--- src/rtl/dmac_bus_arbiter.sv ---
// Two-master / two-slave arbiter and interconnect in front of the DMAC.
// The host parks on the bus. The DMAC keeps it for as long as it holds its request.
module dmac_bus_arbiter #(
    parameter logic [2:0] MEM_BASE  = 3'b000,
    parameter logic [2:0] DMAC_BASE = 3'b001
) (
    input  logic        Clk,
    input  logic        reset,
    input  logic        M0_req,
    input  logic        M0_wr,
    input  logic [7:0]  M0_address,
    input  logic [31:0] M0_dout,
    input  logic        M1_req,
    input  logic        M1_wr,
    input  logic [7:0]  M1_address,
    input  logic [31:0] M1_dout,
    output logic        M0_grant,
    output logic        M1_grant,
    output logic [31:0] M_din,
    output logic        S0_sel,
    output logic        S1_sel,
    output logic        S_wr,
    output logic [7:0]  S_address,
    output logic [31:0] S_din,
    input  logic [31:0] S0_dout,
    input  logic [31:0] S1_dout
);

    typedef enum logic {GNT0 = 1'b0, GNT1 = 1'b1} state_t;

    state_t     state_q, state_d;
    logic [1:0] rd_sel_q, rd_sel_d;
    logic       own1;
    logic       g_req;
    logic       g_wr;

    // While reset is held the host path drives the bus, whatever the state register holds.
    always_comb begin
        own1      = (state_q == GNT1) && !reset;
        g_req     = own1 ? M1_req     : M0_req;
        g_wr      = own1 ? M1_wr      : M0_wr;
        S_address = own1 ? M1_address : M0_address;
        S_din     = own1 ? M1_dout    : M0_dout;
        S_wr      = g_req & g_wr;
        S0_sel    = g_req && (S_address[7:5] == MEM_BASE);
        S1_sel    = g_req && (S_address[7:5] == DMAC_BASE);
    end

    always_comb begin
        state_d = state_q;
        case (state_q)
            GNT0:    if (!M0_req && M1_req) state_d = GNT1;
            GNT1:    if (!M1_req)           state_d = GNT0;
            default: state_d = GNT0;
        endcase
        rd_sel_d = {S1_sel & ~S_wr, S0_sel & ~S_wr};
    end

    always_ff @(posedge Clk) begin
        if (reset) begin
            state_q  <= GNT0;
            rd_sel_q <= 2'b00;
        end else begin
            state_q  <= state_d;
            rd_sel_q <= rd_sel_d;
        end
    end

    // A read still in flight when reset arrives is dropped rather than returned.
    always_comb begin
        M0_grant = (state_q == GNT0) || reset;
        M1_grant = (state_q == GNT1) && !reset;
        if (reset)            M_din = 32'h0;
        else if (rd_sel_q[1]) M_din = S1_dout;
        else if (rd_sel_q[0]) M_din = S0_dout;
        else                  M_din = 32'h0;
    end

endmodule

--- config.mk ---
export PLATFORM = asap7
export DESIGN_NAME = dmac_bus_arbiter
export DESIGN_NICKNAME = d
export VERILOG_FILES = /design/src/rtl/dmac_bus_arbiter.sv
export SDC_FILE = /design/constraint.sdc
export NUM_CORES = 1
export LEC_CHECK = 0
export ABC_AREA = 1
export BUFFER_PORTS_ARGS = -buffer_cell BUFx2_ASAP7_75t_R
export CAP_MARGIN = 20
export CORE_MARGIN = 1
export CORE_UTILIZATION = 35
export CORNER = TC
export DETAILED_ROUTE_END_ITERATION = 6
export GPL_ROUTABILITY_DRIVEN = 0
export PLACE_DENSITY = 0.95
export SYNTH_ARGS = -nofsm -noshare
export SYNTH_HDL_FRONTEND = slang
export SYNTH_SLANG_ARGS = --single-unit
--- constraint.sdc ---
# times in ps, capacitances in fF
create_clock -name Clk -period 510 [get_ports Clk]
set_input_delay 0 -clock Clk [delete_from_list [all_inputs] [get_ports Clk]]
set_output_delay 0 -clock Clk [all_outputs]
set_load 1 [all_outputs]
--- asap7_excerpts/config.mk ---
# Some lines of asap7/config.mk
# The design's config.mk overrides what is set with ?=.
export DONT_USE_CELLS          = *x1p*_ASAP7* *xp*_ASAP7*
export DONT_USE_CELLS          += SDF* ICG*
export MIN_ROUTING_LAYER       ?= M2
export MIN_CLK_ROUTING_LAYER   ?= M4
export MAX_ROUTING_LAYER       ?= M7
--- asap7_excerpts/tech.lef ---
# Some lines of asap7/lef/asap7_tech_1x_201209.lef
LAYER M2
  TYPE ROUTING ;
  DIRECTION HORIZONTAL ;
  WIDTH 0.018 ;
  PITCH 0.045 0.036 ;
END M2
LAYER M3
  TYPE ROUTING ;
  DIRECTION VERTICAL ;
  PITCH 0.036 ;
  WIDTH 0.018 ;
END M3
LAYER M4
  TYPE ROUTING ;
  DIRECTION HORIZONTAL ;
  PITCH 0.048 ;
  WIDTH 0.024 ;
END M4
LAYER M5
  TYPE ROUTING ;
  DIRECTION VERTICAL ;
  PITCH 0.048 ;
  WIDTH 0.024 ;
END M5
LAYER M6
  TYPE ROUTING ;
  DIRECTION HORIZONTAL ;
  PITCH 0.064 ;
  WIDTH 0.032 ;
END M6
LAYER M7
  TYPE ROUTING ;
  DIRECTION VERTICAL ;
  PITCH 0.064 ;
  WIDTH 0.032 ;
  TYPE ROUTING ;
  DIRECTION VERTICAL ;
END M7
# Some lines of asap7/lef/asap7sc7p5t_28_R_1x_220121a.lef
SITE asap7sc7p5t
  CLASS CORE ;
  SIZE 0.054 BY 0.270 ;
END asap7sc7p5t
--- asap7_excerpts/setRC.tcl ---
# Some lines of asap7/setRC.tcl
# Resistance in kohm and capacitance in fF, per um of wire. Final timing uses extracted values instead.
set_layer_rc -layer M2 -resistance 4.62311E-02 -capacitance 1.84542E-01
set_layer_rc -layer M3 -resistance 3.63251E-02 -capacitance 1.53955E-01
set_layer_rc -layer M4 -resistance 2.03083E-02 -capacitance 1.89434E-01
set_layer_rc -layer M5 -resistance 1.93005E-02 -capacitance 1.71593E-01
set_layer_rc -layer M6 -resistance 1.18619E-02 -capacitance 1.76146E-01
set_layer_rc -layer M7 -resistance 1.25311E-02 -capacitance 1.47030E-01
set_wire_rc -signal -resistance 3.23151E-02 -capacitance 1.73323E-01
set_wire_rc -clock -resistance 5.13971E-02 -capacitance 1.44549E-01
--- asap7_excerpts/cells.lib ---
/* An excerpt, not the whole library; the values are those that the flow read. It holds, for a
   selection of cell families, the type with the most total area after synthesis (run 1). It also
   covers part of the worst setup path after synthesis (run 1). Delay tables are given for some arcs
   of that path, cut to the rows and columns near its slews and loads. Where several tables fit an
   arc's edges, the slowest sets its delay; tables that set no delay on this path are left out. All
   files have the units and conditions of the first. Everything else is left out. */
/* asap7/lib/NLDM/asap7sc7p5t_AO_RVT_TT_nldm_211120.lib.gz */
library (asap7sc7p5t_AO_RVT_TT_nldm_211120) {
  delay_model : table_lookup;
  capacitive_load_unit (1,ff);
  leakage_power_unit : "1pW";
  time_unit : "1ps";
  voltage_unit : "1V";
  input_threshold_pct_fall : 50;
  input_threshold_pct_rise : 50;
  nom_temperature : 25;
  nom_voltage : 0.7;
  output_threshold_pct_fall : 50;
  output_threshold_pct_rise : 50;
  slew_lower_threshold_pct_fall : 10;
  slew_lower_threshold_pct_rise : 10;
  slew_upper_threshold_pct_fall : 90;
  slew_upper_threshold_pct_rise : 90;
  operating_conditions (PVT_0P7V_25C) {
    process : 1;
    temperature : 25;
    voltage : 0.7;
  }
  lu_table_template (delay_template_7x7_x1) {
    variable_1 : input_net_transition;
    variable_2 : total_output_net_capacitance;
  }
  cell (AO22x1_ASAP7_75t_R) {
    area : 0.13122;
    leakage_power () {
      value : 109.675;
    }
    pin (Y) {
      direction : output;
      function : "(A1 * A2) + (B1 * B2)";
    }
    pin (A1) {
      direction : input;
      capacitance : 0.373286;
      rise_capacitance : 0.373286;
      fall_capacitance : 0.372736;
    }
    pin (A2) {
      direction : input;
      capacitance : 0.408576;
      rise_capacitance : 0.404259;
      fall_capacitance : 0.408576;
    }
    pin (B1) {
      direction : input;
      capacitance : 0.396932;
      rise_capacitance : 0.396932;
      fall_capacitance : 0.391589;
    }
    pin (B2) {
      direction : input;
      capacitance : 0.423442;
      rise_capacitance : 0.423442;
      fall_capacitance : 0.423239;
    }
  }
  cell (AOI22x1_ASAP7_75t_R) {
    area : 0.1458;
    pin (Y) {
      direction : output;
      function : "(!A1 * !B1) + (!A1 * !B2) + (!A2 * !B1) + (!A2 * !B2)";
      timing () {
        related_pin : "A1";
        timing_sense : negative_unate;
        timing_type : combinational;
        when : "(A2 * !B1 * B2)";
        cell_rise (delay_template_7x7_x1) {
          index_1 ("5, 10, 20");
          index_2 ("0.72, 1.44, 2.88");
          values ( \
            "11.9119, 14.7944, 20.4675", \
            "13.4671, 16.2795, 21.9678", \
            "16.7676, 19.6, 25.3211" \
          );
        }
      }
    }
    pin (A1) {
      direction : input;
      capacitance : 1.07125;
      rise_capacitance : 1.07125;
      fall_capacitance : 1.05369;
    }
    pin (A2) {
      direction : input;
      capacitance : 1.20547;
      rise_capacitance : 1.20541;
      fall_capacitance : 1.20547;
    }
    pin (B1) {
      direction : input;
      capacitance : 0.977455;
      rise_capacitance : 0.977455;
      fall_capacitance : 0.976512;
    }
    pin (B2) {
      direction : input;
      capacitance : 1.12135;
      rise_capacitance : 1.10734;
      fall_capacitance : 1.12135;
    }
  }
}
/* asap7/lib/NLDM/asap7sc7p5t_INVBUF_RVT_TT_nldm_220122.lib.gz */
library (asap7sc7p5t_INVBUF_RVT_TT_nldm_211120) {
  lu_table_template (delay_template_7x7_x1) {
    variable_1 : input_net_transition;
    variable_2 : total_output_net_capacitance;
  }
  cell (BUFx2_ASAP7_75t_R) {
    area : 0.0729;
    leakage_power () {
      value : 136.426;
    }
    pin (Y) {
      direction : output;
      function : "A";
      timing () {
        related_pin : "A";
        timing_sense : positive_unate;
        timing_type : combinational;
        cell_rise (delay_template_7x7_x1) {
          index_1 ("20, 40, 80");
          index_2 ("5.76, 11.52");
          values ( \
            "31.5351, 43.0399", \
            "37.1229, 48.6769", \
            "44.615, 56.2311" \
          );
        }
      }
    }
    pin (A) {
      direction : input;
      capacitance : 0.534279;
      rise_capacitance : 0.534279;
      fall_capacitance : 0.53423;
    }
  }
}
/* asap7/lib/NLDM/asap7sc7p5t_OA_RVT_TT_nldm_211120.lib.gz */
library (asap7sc7p5t_OA_RVT_TT_nldm_211120) {
  cell (OAI21x1_ASAP7_75t_R) {
    area : 0.11664;
    leakage_power () {
      value : 140.085;
    }
    pin (Y) {
      direction : output;
      function : "(!A1 * !A2) + (!B)";
    }
    pin (A1) {
      direction : input;
      capacitance : 1.1124;
      rise_capacitance : 1.1124;
      fall_capacitance : 1.09705;
    }
    pin (A2) {
      direction : input;
      capacitance : 0.952497;
      rise_capacitance : 0.952497;
      fall_capacitance : 0.952422;
    }
    pin (B) {
      direction : input;
      capacitance : 1.25069;
      rise_capacitance : 1.24855;
      fall_capacitance : 1.25069;
    }
  }
}
/* asap7/lib/NLDM/asap7sc7p5t_SEQ_RVT_TT_nldm_220123.lib */
library (asap7sc7p5t_SEQ_RVT_TT_nldm_220123) {
  lu_table_template (delay_template_7x7) {
    variable_1 : input_net_transition;
    variable_2 : total_output_net_capacitance;
  }
  cell (DFFHQNx1_ASAP7_75t_R) {
    area : 0.2916;
    leakage_power () {
      value : 229.737;
    }
    pin (QN) {
      direction : output;
      function : "IQN";
      timing () {
        related_pin : "CLK";
        timing_sense : non_unate;
        timing_type : rising_edge;
        cell_fall (delay_template_7x7) {
          index_1 ("5, 10");
          index_2 ("0.72, 1.44");
          values ( \
            "45.3965, 50.6291", \
            "47.1353, 52.3665" \
          );
        }
      }
    }
    pin (CLK) {
      direction : input;
      capacitance : 0.474736;
      rise_capacitance : 0.474467;
      fall_capacitance : 0.474736;
    }
    pin (D) {
      direction : input;
      capacitance : 0.558822;
      rise_capacitance : 0.558822;
      fall_capacitance : 0.555706;
    }
    ff (IQN,IQNN) {
      clocked_on : "CLK";
      next_state : "!D";
    }
  }
}
/* asap7/lib/NLDM/asap7sc7p5t_SIMPLE_RVT_TT_nldm_211120.lib.gz */
library (asap7sc7p5t_SIMPLE_RVT_TT_nldm_211120) {
  lu_table_template (delay_template_7x7_x1) {
    variable_1 : input_net_transition;
    variable_2 : total_output_net_capacitance;
  }
  cell (AND2x2_ASAP7_75t_R) {
    area : 0.08748;
    leakage_power () {
      value : 149.786;
    }
    pin (Y) {
      direction : output;
      function : "(A * B)";
    }
    pin (A) {
      direction : input;
      capacitance : 0.483326;
      rise_capacitance : 0.483326;
      fall_capacitance : 0.470103;
    }
    pin (B) {
      direction : input;
      capacitance : 0.526322;
      rise_capacitance : 0.526025;
      fall_capacitance : 0.526322;
    }
  }
  cell (NAND2x2_ASAP7_75t_R) {
    area : 0.1458;
    pin (Y) {
      direction : output;
      function : "(!A) + (!B)";
      timing () {
        related_pin : "B";
        timing_sense : negative_unate;
        timing_type : combinational;
        cell_fall (delay_template_7x7_x1) {
          index_1 ("20, 40");
          index_2 ("2.88, 5.76, 11.52");
          values ( \
            "13.2746, 17.8812, 26.0806", \
            "17.0663, 23.338, 32.9277" \
          );
        }
      }
    }
    pin (A) {
      direction : input;
      capacitance : 1.92205;
      rise_capacitance : 1.92205;
      fall_capacitance : 1.84754;
    }
    pin (B) {
      direction : input;
      capacitance : 2.03952;
      rise_capacitance : 2.03814;
      fall_capacitance : 2.03952;
    }
  }
  cell (NOR2x2_ASAP7_75t_R) {
    area : 0.1458;
    pin (Y) {
      direction : output;
      function : "(!A * !B)";
      timing () {
        related_pin : "B";
        timing_sense : negative_unate;
        timing_type : combinational;
        cell_rise (delay_template_7x7_x1) {
          index_1 ("5, 10, 20, 40");
          index_2 ("1.44, 2.88");
          values ( \
            "8.34589, 11.2507", \
            "9.89096, 12.8734", \
            "12.4282, 16.01", \
            "15.8227, 20.4957" \
          );
        }
      }
    }
    pin (A) {
      direction : input;
      capacitance : 1.93079;
      rise_capacitance : 1.86264;
      fall_capacitance : 1.93079;
    }
    pin (B) {
      direction : input;
      capacitance : 2.05083;
      rise_capacitance : 2.05083;
      fall_capacitance : 2.04352;
    }
  }
}
# Word level (Yosys, flattened, before mapping)
# Index checks and enable logic that the tools add are counted.
[op_classes]
n_reduce_logical = 8
n_addsub = 0
n_mux = 10
shifts = 0
n_bitwise = 5
eq_ne = 1
n_lt_le_gt_ge = 0
n_mul = 0
n_div = 0
[op_table]
columns = ["cell", "n"]
rows = [
  ["$mux W32", 4],
  ["$mux W8", 1],
  ["$logic_and A1 B1 Y1", 4],
  ["$mux W1", 4],
  ["$and A1 B1 Y1", 3],
  ["$eq A3 B1 Y1 const B", 1],
  ["$logic_not A3 Y1", 1],
  ["$logic_not A1 Y1", 2],
  ["$not A1 Y1", 2],
  ["$pmux W1 S2", 1],
  ["$logic_or A1 B1 Y1", 1],
]
[totals]
mem_bits_rw = 0
in_bits = 150
latch_bits = 0
romBits = 0
memories = 0
reg_bits = 3

# Longest topological paths before layout
# Gate-level depths: netlist (run 1).
[logic_depth]
ltp_word = 6
depth_mapped = 7

# Least setup slack after synthesis (run 1)
# Ideal clock, no wire load.
[synth_path]
path_kind = "register to register"
start = "register state_q"
end = "register rd_sel_q[0]"
path_buffers = 2
t_arrival_ps = 187.5
setup_time_ps = 20.2
path_stages_with_launch = 8
slack_ps = 302.2
synth_period_minus_slack_ps = 207.8
path_cell_list = "DFFHQNx1 -> BUFx6f -> NOR2x2 -> BUFx2 -> NAND2x1 -> AOI22x1 -> NAND2x2 -> NOR2x2"
[synth_between]
elab_chain_len = 5
elab_cells_between_ends = 9
classes_between = "mux (3); bitwise (3); reduce/logical (3)"
[synth_lines]
columns = ["item", "line_no", "source"]
rows = [
  ["start, declared", "31", "state_t state_q, state_d;"],
  ["start signal, assigned", "64", "state_q <= state_d;"],
  ["$logic_and A1 B1 Y1 *", "39", "own1 = (state_q == GNT1) && !reset;"],
  ["$mux W8 (tied with other cells)", "42", "S_address = own1 ? M1_address : M0_address;"],
  ["$logic_not A3 Y1 / $and A1 B1 Y1 (equally long branches)", "45, 44", ""],
  ["$logic_and A1 B1 Y1 / $not A1 Y1 (equally long branches)", "45, 56", ""],
  ["$and A1 B1 Y1 *", "56", "rd_sel_d = {S1_sel & ~S_wr, S0_sel & ~S_wr};"],
  ["end signal, assigned", "65", "rd_sel_q <= rd_sel_d;"],
  ["end, declared", "32", "logic [1:0] rd_sel_q, rd_sel_d;"],
]
# Every way passes the cells marked *; elsewhere a longest branch is shown, timed or not.
# A chain may end at the register's enable or synchronous reset.

# Final worst setup path (run 1)
[layout_path]
start = "register rd_sel_q[1]"
end = "output port M_din[23]"
[layout_between]
elab_chain_len = 2
[layout_lines]
columns = ["item", "line_no", "source"]
rows = [
  ["$mux W32", "74", "else if (rd_sel_q[1]) M_din = S1_dout;"],
  ["$mux W32", "73", "if (reset) M_din = 32'h0;"],
  ["end, declared", "19", "output logic [31:0] M_din,"],
]
# Every way passes these cells.

# Cells and area after synthesis (run 1), for the excerpt's cell types
[synth_cell_usage]
columns = ["cell", "n", "total_area_um2"]
rows = [
  ["AND2x2", 70, 6.124],
  ["AO22x1", 32, 4.199],
  ["BUFx2", 15, 1.094],
  ["OAI21x1", 8, 0.933],
  ["DFFHQNx1", 3, 0.875],
  ["NOR2x2", 4, 0.583],
  ["AOI22x1", 2, 0.292],
  ["NAND2x2", 2, 0.292],
  ["other types (10)", 60, 5.059],
  ["all cells", 196, 19.450],
]

# Slew, load and delay along the worst setup path after synthesis (run 1)
# Ideal clock, no wire load.
[synth_launch]
path_kind = "register to register"
launch_clock_arrival_ps = 0.0
[synth_arcs]
columns = ["cell", "arc", "edges", "in_slew_ps", "fanout", "load_fF", "cell_delay_ps"]
rows = [
  ["DFFHQNx1", "CLK -> QN", "rise -> fall", 0.0, 1, 1.20, 47.2],
  ["BUFx6f", "A -> Y", "fall -> fall", 22.9, 8, 8.92, 26.4],
  ["NOR2x2", "A -> Y", "fall -> rise", 15.0, 7, 5.31, 20.0],
  ["BUFx2", "A -> Y", "rise -> rise", 28.1, 10, 6.16, 34.6],
  ["NAND2x1", "B -> Y", "rise -> fall", 30.9, 1, 1.05, 13.3],
  ["AOI22x1", "A1 -> Y", "fall -> rise", 15.3, 1, 2.04, 20.4],
  ["NAND2x2", "B -> Y", "rise -> fall", 29.1, 2, 3.24, 15.7],
  ["NOR2x2", "B -> Y", "fall -> rise", 18.4, 1, 0.56, 9.9],
]
[synth_capture]
t_arrival_ps = 187.5
required_ps = 489.8
slack_ps = 302.2

==> results of run 1 <==
-- logic make-up after synthesis --
kind of cell           after synthesis
AOI/OAI and AO/OA                   81
buffers and inverters               28
DFF                                  3
and+or+nand+nor                     84
-- final cells by class --
type,count,area [um2],share of cell area
timing repair buffer,229,16.7,0.458
sequential,3,0.875,0.0240
inverter,9,0.437,0.0120
tap,54,1.57,0.0432
multi-input combinational,165,16.6,0.455
clock buffer,4,0.292,0.00800
-- cells in the mapped netlist --
| master | number |
|---|---|
| AND2x2 | 70 |
| AO21x1 | 37 |
| AO22x1 | 32 |
| BUFx2 | 15 |
| OAI21x1 | 8 |
| INVx1 | 6 |
| NAND2x1 | 5 |
| NOR2x2 | 4 |
| DFFHQNx1 | 3 |
| INVx2 | 3 |
| AOI22x1 | 2 |
| BUFx3 | 2 |
| BUFx6f | 2 |
| NAND2x2 | 2 |
| NOR2x1 | 2 |
| AND3x1 | 1 |
| AOI21x1 | 1 |
| OA21x2 | 1 |
-- registers in the layout (all words and copies together), names as in the netlist --
register and count:
state_q 1, rd_sel_q 2
-- metal layers --
| layer | track usage | up-vias |
|---|---|---|
| M1 | - | 1103 |
| M2 | 0.200 | 1256 |
| M3 | 0.220 | 285 |
| M4 | 0.0685 | 141 |
| M5 | 0.0744 | 0 |
| M6 | 0 | 0 |
| M7 | 0 | - |
-- critical path, delay by kind of cell, from the launching register on --
family,cells,cell delay [ps]
AND/OR/NAND/NOR,2,129
AO/OA/AOI/OAI,1,57
flip-flops,1,46
buffers and inverters,2,94
-- worst paths after layout --
check,from,end,slack (ps)
worst max-delay path,rd_sel_q[1]$_SDFF_PP0_,M_din[23],143
worst min-delay path,M0_req,state_q$_SDFF_PP0_,7
worst max register to register,state_q$_SDFF_PP0_,rd_sel_q[1]$_SDFF_PP0_,196
worst min register to register,state_q$_SDFF_PP0_,state_q$_SDFF_PP0_,117
-- where the power goes --
part / total [mW] / switching (mW) / internal, mW
combinational: 0.0487 / 0.0183 / 0.0303
sequential: 0.00778 / 0.000465 / 0.00731
clock: 0.0115 / 0.00372 / 0.00781
total: 0.0680 / 0.0225 / 0.0454
-- through the flow --
stage	cell area [um2]	setup slack, ps	hold WS [ps]	util	total power [mW]
global route	36.5	123	9.04	0.676	0.0708
detailed placement	36.0	184	24.0	0.668	0.0563
global placement	36.0	189	23.3	0.668	0.0556
CTS	36.5	145	7.05	0.676	0.0681
floorplan	19.4	302	3.24	-	0.0280
finish	36.5	143	7.13	0.676	0.0680
-- timing repair --
| action | CTS | global route |
|---|---|---|
| endpoints found under the setup margin | 0 | 0 |
| endpoints found under the hold margin | 1 | 0 |
| hold buffers | 2 | 0 |
==> flow_metrics.env, run 1 <==
export IMPL_grt_max_degree=44
export IMPL_grt_pass1_vias=2871
export IMPL_die_w_um=9.45
export IMPL_cp_cell_sequence="INVx1, NOR2x1, AO22x1, AND2x2, BUFx2"
export IMPL_wl_per_cell_um=1.87
export IMPL_crit_path_end_kind="primary output"
export IMPL_cp_arrival_ps=367
export IMPL_dieArea_um2=89.4
export IMPL_synth_xor_area_frac=0
export IMPL_ys_top_cells_by_area="AND2x2, AO22x1, AO21x1, BUFx2, OAI21x1"
export IMPL_port_buffers=226
export IMPL_synth_cells=196
export IMPL_cp_max_fo=33
export IMPL_holdPathStages=4
export IMPL_ctsResizeCount=0
export IMPL_hold_path_class="input pin to flop"
export IMPL_maxSlewViolCount=0
export IMPL_cts_max_level=1
export IMPL_drtIter0Drc=73
export IMPL_drive_gt1_frac=0.763
export IMPL_syn_avg_cell_area_um2=0.0992
export IMPL_die_h_um=9.45
export IMPL_drt_m2_wl_um=238
export IMPL_antenna_cells=0
export IMPL_hold_viol_final=0
export IMPL_critPathLaunchType="flop"
export IMPL_start_util=0.361
export IMPL_synth_top_area_share=0.315
export IMPL_ctsRootBufferMaster="BUFx2"
export IMPL_cts_tree="done"
export IMPL_core_area_um2=53.9
export IMPL_mostFrequentLayoutCell="BUFx2"
export IMPL_status="finished, final reports clean"
export IMPL_syn_nets=346
export IMPL_ant_nets=0
export IMPL_dp_cells=458
export IMPL_cts_max_path_buffers=2
export IMPL_period_share=0.720
export IMPL_boundaryPins=227
export IMPL_yosys_area_share_simple=0.396
export IMPL_finalNetCount=561
export IMPL_p_per_area_nw_per_um2=1860
export IMPL_setup_tns_ps=0
export IMPL_worstMarginPinSlew_ps=210
export IMPL_max_clock_freq_mhz=2720
export IMPL_wl_m4_um=139
export IMPL_area_growth_pct=87.5
export IMPL_synth_cell_type_count=18
export IMPL_synth_area_um2=19.5
export IMPL_r2r_cells=5
export IMPL_vias=2785
export IMPL_skew_ps=1.38
export IMPL_grtUsageTotal=0.114
export IMPL_n_fill_cell=296
export IMPL_cap_violations=0
export IMPL_p_leak_nw=36.6
export IMPL_dr_pass1_iters=4
export IMPL_drc=0
export IMPL_setup_viol=0
export IMPL_rows=27
export IMPL_clk_pin_slew_ps=10
export IMPL_post_cts_setup_buffer_count=0
export IMPL_overflow=0
export IMPL_vias_per_cell=6.00
export IMPL_synth_compound_area_share=0.457
export IMPL_top_layer="M5"
export IMPL_synth_comb_area_leader="compound AO/OA/AOI/OAI gates"
export IMPL_ys_seq_area_frac=0.0450
export IMPL_mostFrequentLayoutCells="BUFx2, AND2x2, AO21x1"
export IMPL_synth_fa_ha_area_frac=0
export IMPL_wl_m3_um=371
export IMPL_finalWirelength_um=868
export IMPL_yosysTopAreaCell="AND2x2"
export IMPL_ir_drop_mv=0.422
export IMPL_insertion_delay_ps=34
export IMPL_hpwl_um=758
export IMPL_rsz0062_at_grt="no"
export IMPL_min_period_ps=367
export IMPL_worstPathRequired_ps=510
export IMPL_fin_cells=464
export IMPL_grt_pass1_wl_um=1320
export IMPL_crit_path_top_delay_cell="NOR2x1"
export IMPL_ys_warn_count=1
export IMPL_relSlewSlack=0.344
export IMPL_cts_sinks=3
export IMPL_ys_seq_elements=3
export IMPL_worst_setup_path_type="flop to primary output"
export IMPL_max_stage_delay_ps=108
export IMPL_cts_buffers=3
Power figures use the tool's default switching activity.
==> run 2: changes to the inputs <==
ABC_AREA = 0   (was 1)
CORE_UTILIZATION = 34   (was 35)
PLACE_DENSITY = 0.94   (was 0.95)
clock period = 370 ps   (was 510 ps; I/O delays follow)
==> flow_metrics.env, run 2 <==
export IMPL_hold_path_class="input pin to flop"
export IMPL_finalWirelength_um=879
export IMPL_vias_per_cell=6.13
export IMPL_syn_nets=377
export IMPL_combPwrFrac=0.712
export IMPL_total_power_mw=0.0909
export IMPL_grt_pass1_wl_um=1340
export IMPL_yosysTopAreaCell="AND2x2"
export IMPL_p_int_mw=0.0621
export IMPL_synth_most_common_cell="AND2x2"
export IMPL_period_share=0.804
export IMPL_dr_pass1_iters=2
export IMPL_synth_area_um2=20.8
export IMPL_cts_hold_buffers_added=1
export IMPL_setup_tns_ps=0
export IMPL_ys_warn_count=1
export IMPL_synthFlopType="DFFHQNx1"
export IMPL_ant_nets=0
export IMPL_swShare=0.316
export IMPL_cp_cell_sequence="OR2x2, INVx4, OR5x1, NAND2x1, BUFx2"
export IMPL_worstPathRequired_ps=370
export IMPL_p_per_area_nw_per_um2=2410
export IMPL_area_growth_pct=81.6
export IMPL_skew_ps=1.54
export IMPL_die_w_um=9.82
export IMPL_clk_pin_slew_ps=10
export IMPL_p_leak_nw=41.7
export IMPL_mostFrequentLayoutCells="BUFx2, AND2x2, AO21x1"
export IMPL_ys_top_cells_by_area="AND2x2, AO21x1, OA21x2, AND3x1, BUFx2"
export IMPL_relSlewSlack=0.303
export IMPL_insertion_delay_ps=35
export IMPL_ys_top_cells_by_count="AND2x2, AO21x1, AND3x1, OA21x2, BUFx2"
export IMPL_ctsRootBufferMaster="BUFx2"
export IMPL_vias=3032
export IMPL_cts_max_path_buffers=2
export IMPL_drive_gt1_frac=0.784
export IMPL_ys_seq_elements=3
export IMPL_crit_path_top_delay_cell="OR5x1"
export IMPL_largest_registers="rd_sel_q x2, state_q x1"
export IMPL_critPathLaunchType="flop"
export IMPL_synth_cells=227
export IMPL_ys_seq_area_frac=0.0421
export IMPL_cts_sinks=3
export IMPL_grt_pass1_vias=2993
export IMPL_dieArea_um2=96.4
export IMPL_core_area_um2=58.8
export IMPL_rsz0062_at_grt="no"
export IMPL_start_util=0.353
export IMPL_drc=0
export IMPL_largest_register="rd_sel_q"
export IMPL_min_period_ps=297
export IMPL_overflow=0
export IMPL_worst_setup_path_type="flop to primary output"
export IMPL_grt_max_degree=45
export IMPL_cp_max_fo=44
export IMPL_setup_viol=0
export IMPL_cts_buffers=3
export IMPL_port_buffers=226
export IMPL_grtUsageTotal=0.107
export IMPL_seqPwrFrac=0.112
export IMPL_wl_per_cell_um=1.78
export IMPL_syn_avg_cell_area_um2=0.0915
export IMPL_hpwl_um=766
export IMPL_boundaryPins=227
export IMPL_largest_reg_flops=2
export IMPL_finalNetCount=590
export IMPL_ir_drop_mv=0.764
export IMPL_rows=28
export IMPL_cts_tree="done"
export IMPL_cap_violations=0
export IMPL_worstMarginPinSlew_ps=223
export IMPL_p_switching_mw=0.0288
export IMPL_max_stage_delay_ps=64
export IMPL_status="finished, final reports clean"
export IMPL_die_h_um=9.82
export IMPL_ctsResizeCount=0
export IMPL_maxSlewViolCount=0
export IMPL_max_clock_freq_mhz=3360
export IMPL_mostFrequentLayoutCell="BUFx2"
export IMPL_post_cts_setup_buffer_count=0
export IMPL_cp_arrival_ps=297
export IMPL_cts_max_level=1
export IMPL_drtIter0Drc=51
export IMPL_synth_cell_type_count=19
export IMPL_async_flop_share=0
export IMPL_clkPwrFrac=0.176
export IMPL_hold_viol_final=0
export IMPL_synth_top_area_share=0.307
export IMPL_antenna_cells=0
export IMPL_crit_path_end_kind="primary output"
-- run 2: changes by cell type in the layout (fill, tap and decap cells not counted), sizes merged, moves of 3 or more --
cell	before	now
OAI21	8	0
NOR2	6	0
AO21	37	41
AO22	32	0
AND2	70	73
AND3	1	34
NAND2	7	1
OA21	1	33
-- run 2: worst paths after layout --
path                      startpoint                      to  slack, ps  cells past startpoint
setup / recovery  state_q$_SDFF_PP0_                  S0_sel         73                      5
hold reg to reg   state_q$_SDFF_PP0_      state_q$_SDFF_PP0_         93                      2
hold / removal         M1_address[6]  rd_sel_q[0]$_SDFF_PP0_          2                      3
setup reg to reg  state_q$_SDFF_PP0_  rd_sel_q[1]$_SDFF_PP0_        116                      4
-- run 2: worst max-delay path: cells and delay by family (launching register included) --
| family | cells | cell delay [ps] |
|---|---|---|
| flops | 1 | 57 |
| simple gates | 3 | 134 |
| buf+inv | 2 | 66 |
-- run 2: cell families (layout without fill, tap and decap cells) --
| family | Yosys count | count (layout) | synth area share |
|---|---|---|---|
| and+or+nand+nor | 114 | 114 | 0.486 |
| AOI/OAI and AO/OA | 78 | 78 | 0.366 |
| DFF | 3 | 3 | 0.0421 |
| buffers and inverters | 32 | 244 | 0.107 |
-- run 2: cell type report --
cell class / count / area (um2)
clock buffer: 4 / 0.292
fill: 340 / 21.1
inverter: 11 / 0.525
multi-input combinational: 192 / 17.7
sequential: 3 / 0.875
tap: 56 / 1.63
timing repair buffer: 229 / 16.7
-- run 2: power groups by stage --
| stage | Combinational (mW) | Sequential [mW] | Clock, mW |
|---|---|---|---|
| 2_1_floorplan | 0.0247 | 0.0104 | 0 |
| 3_3_place_gp | 0.0638 | 0.0104 | 0 |
| 3_5_place_dp | 0.0645 | 0.0104 | 0 |
| 4_1_cts | 0.0649 | 0.0102 | 0.0161 |
| 5_1_grt | 0.0675 | 0.0102 | 0.0167 |
| 6_report | 0.0647 | 0.0102 | 0.0160 |
-- run 2: stage by stage --
| stage | utilization | instance area, um2 | hold slack (ps) | setup WS [ps] | cells |
|---|---|---|---|---|---|
| after CTS | 0.642 | 37.7 | 1.79 | 73.3 | 495 |
| after detailed placement | 0.636 | 37.4 | 34.2 | 111 | 490 |
| after floorplan | - | 20.8 | 10.1 | 175 | 227 |
| final | 0.642 | 37.7 | 2.17 | 72.6 | 495 |
| after global placement | 0.636 | 37.4 | 34.0 | 118 | 490 |
| after global routing | 0.642 | 37.7 | 1.91 | 63.6 | 495 |
-- run 2: routing by layer --
metal  routed length [um]  track usage
M2                    281        0.197
M3                    345        0.184
M4                    155       0.0745
M5                     96       0.0755
M6                      0            0
M7                      0            0
==> run 3: changes to the inputs <==
clock period = 280 ps   (was 370 ps; I/O delays follow)
==> flow_metrics.env, run 3 (synthesis gave the netlist of run 2 again) <==
export IMPL_ir_drop_mv=0.849
export IMPL_hpwl_um=763
export IMPL_post_cts_setup_buffer_count=0
export IMPL_maxSlewViolCount=0
export IMPL_postLayoutCellArea_um2=38.0
export IMPL_clk_pin_slew_ps=10
export IMPL_start_util=0.353
export IMPL_die_h_um=9.82
export IMPL_crit_path_top_delay_cell="OR5x1"
export IMPL_ctsResizeCount=0
export IMPL_status="finished, final reports clean"
export IMPL_cts_hold_buffers_added=1
export IMPL_mostFrequentLayoutCell="BUFx2"
export IMPL_setup_tns_ps=0
export IMPL_hold_viol_final=0
export IMPL_p_leak_nw=42.2
export IMPL_overflow=0
export IMPL_wl_per_cell_um=1.75
export IMPL_relSlewSlack=0.437
export IMPL_area_growth_pct=82.7
export IMPL_finalWirelength_um=870
export IMPL_vias_per_cell=6.02
export IMPL_drive_gt1_frac=0.785
export IMPL_max_clock_freq_mhz=3850
export IMPL_die_w_um=9.82
export IMPL_setup_viol=0
export IMPL_cts_max_path_buffers=2
export IMPL_insertion_delay_ps=34
export IMPL_dp_cells=492
export IMPL_grt_pass1_wl_um=1360
export IMPL_min_period_ps=260
export IMPL_finalNetCount=592
export IMPL_grt_pass1_vias=3015
export IMPL_period_share=0.927
export IMPL_cp_max_fo=44
export IMPL_cp_cell_sequence="OR2x2, BUFx6f, OR5x1, NAND2x1, BUFx2"
export IMPL_worstMarginPinSlew_ps=180
export IMPL_cap_violations=0
export IMPL_core_area_um2=58.8
export IMPL_max_stage_delay_ps=60
export IMPL_ctsRootBufferMaster="BUFx2"
export IMPL_cts_sinks=3
export IMPL_fin_cells=497
export IMPL_worst_setup_path_type="flop to primary output"
export IMPL_grt_max_degree=45
export IMPL_worstPathRequired_ps=280
export IMPL_dr_pass1_iters=4
export IMPL_boundaryPins=227
export IMPL_dieArea_um2=96.4
export IMPL_vias=2993
export IMPL_cts_tree="done"
export IMPL_drtIter0Drc=66
export IMPL_drc=0
export IMPL_placed_cell_area_um2=37.6
export IMPL_largest_registers="rd_sel_q x2, state_q x1"
export IMPL_critPathLaunchType="flop"
export IMPL_crit_path_end_kind="primary output"
export IMPL_ant_nets=0
export IMPL_cts_buffers=3
export IMPL_p_per_area_nw_per_um2=3160
export IMPL_largest_reg_flops=2
export IMPL_port_buffers=226
export IMPL_regToRegSetupSlack_ps=60
export IMPL_antenna_cells=0
export IMPL_cts_max_level=1
export IMPL_cp_arrival_ps=260
export IMPL_rows=28
export IMPL_mostFrequentLayoutCells="BUFx2, AND2x2, AO21x1"
export IMPL_skew_ps=1.40
export IMPL_largest_register="rd_sel_q"
export IMPL_rsz0062_at_grt="no"
export IMPL_hold_path_class="input pin to flop"
export IMPL_total_power_mw=0.120
export IMPL_grtUsageTotal=0.108
## run 3: cell types whose count changed in the layout (fill, tap and decap cells not counted), sizes merged
cell  previous run  this run
BUF            233       235
## run 3: cell type report
cell class / count / area (um2)
clock buffers: 4 / 0.292
well taps: 56 / 1.63
flip-flops and latches: 3 / 0.875
repair buffers: 231 / 17.0
multi-input cells: 192 / 17.7
fillers: 348 / 20.8
inverters: 11 / 0.525
## run 3: final timing paths
path                      startpoint                     end  cells after the start
setup / recovery  state_q$_SDFF_PP0_                  S0_sel                      5
hold / removal         M1_address[7]  rd_sel_q[0]$_SDFF_PP0_                      3
setup reg to reg  state_q$_SDFF_PP0_  rd_sel_q[0]$_SDFF_PP0_                      4
hold reg to reg   state_q$_SDFF_PP0_      state_q$_SDFF_PP0_                      2
## run 3: worst max-delay path: cells and delay by family (launching register included)
family        cells  cell delay, ps
buf+inv           2              52
simple gates      3             109
flops             1              57
## run 3: layer usage
layer | global-route usage | wire (um)
M2 | 0.204 | 267
M3 | 0.185 | 345
M6 | 0 | 0
M4 | 0.0737 | 158
M7 | 0 | 0
M5 | 0.0737 | 99
## run 3: power breakdown
part	switching (mW)	internal [mW]
Combinational	0.0309	0.0549
Clock	0.00645	0.0142
Sequential	0.000224	0.0133
## run 3: stage by stage
stage | utilization | setup slack (ps) | hold WS [ps]
after floorplan | - | 84.5 | 10.1
after global placement | 0.640 | 62.6 | 33.3
after detailed placement | 0.640 | 59.3 | 33.9
after CTS | 0.646 | 20.3 | 1.59
after global routing | 0.646 | 10.4 | 2.05
final | 0.646 | 20.4 | 2.10
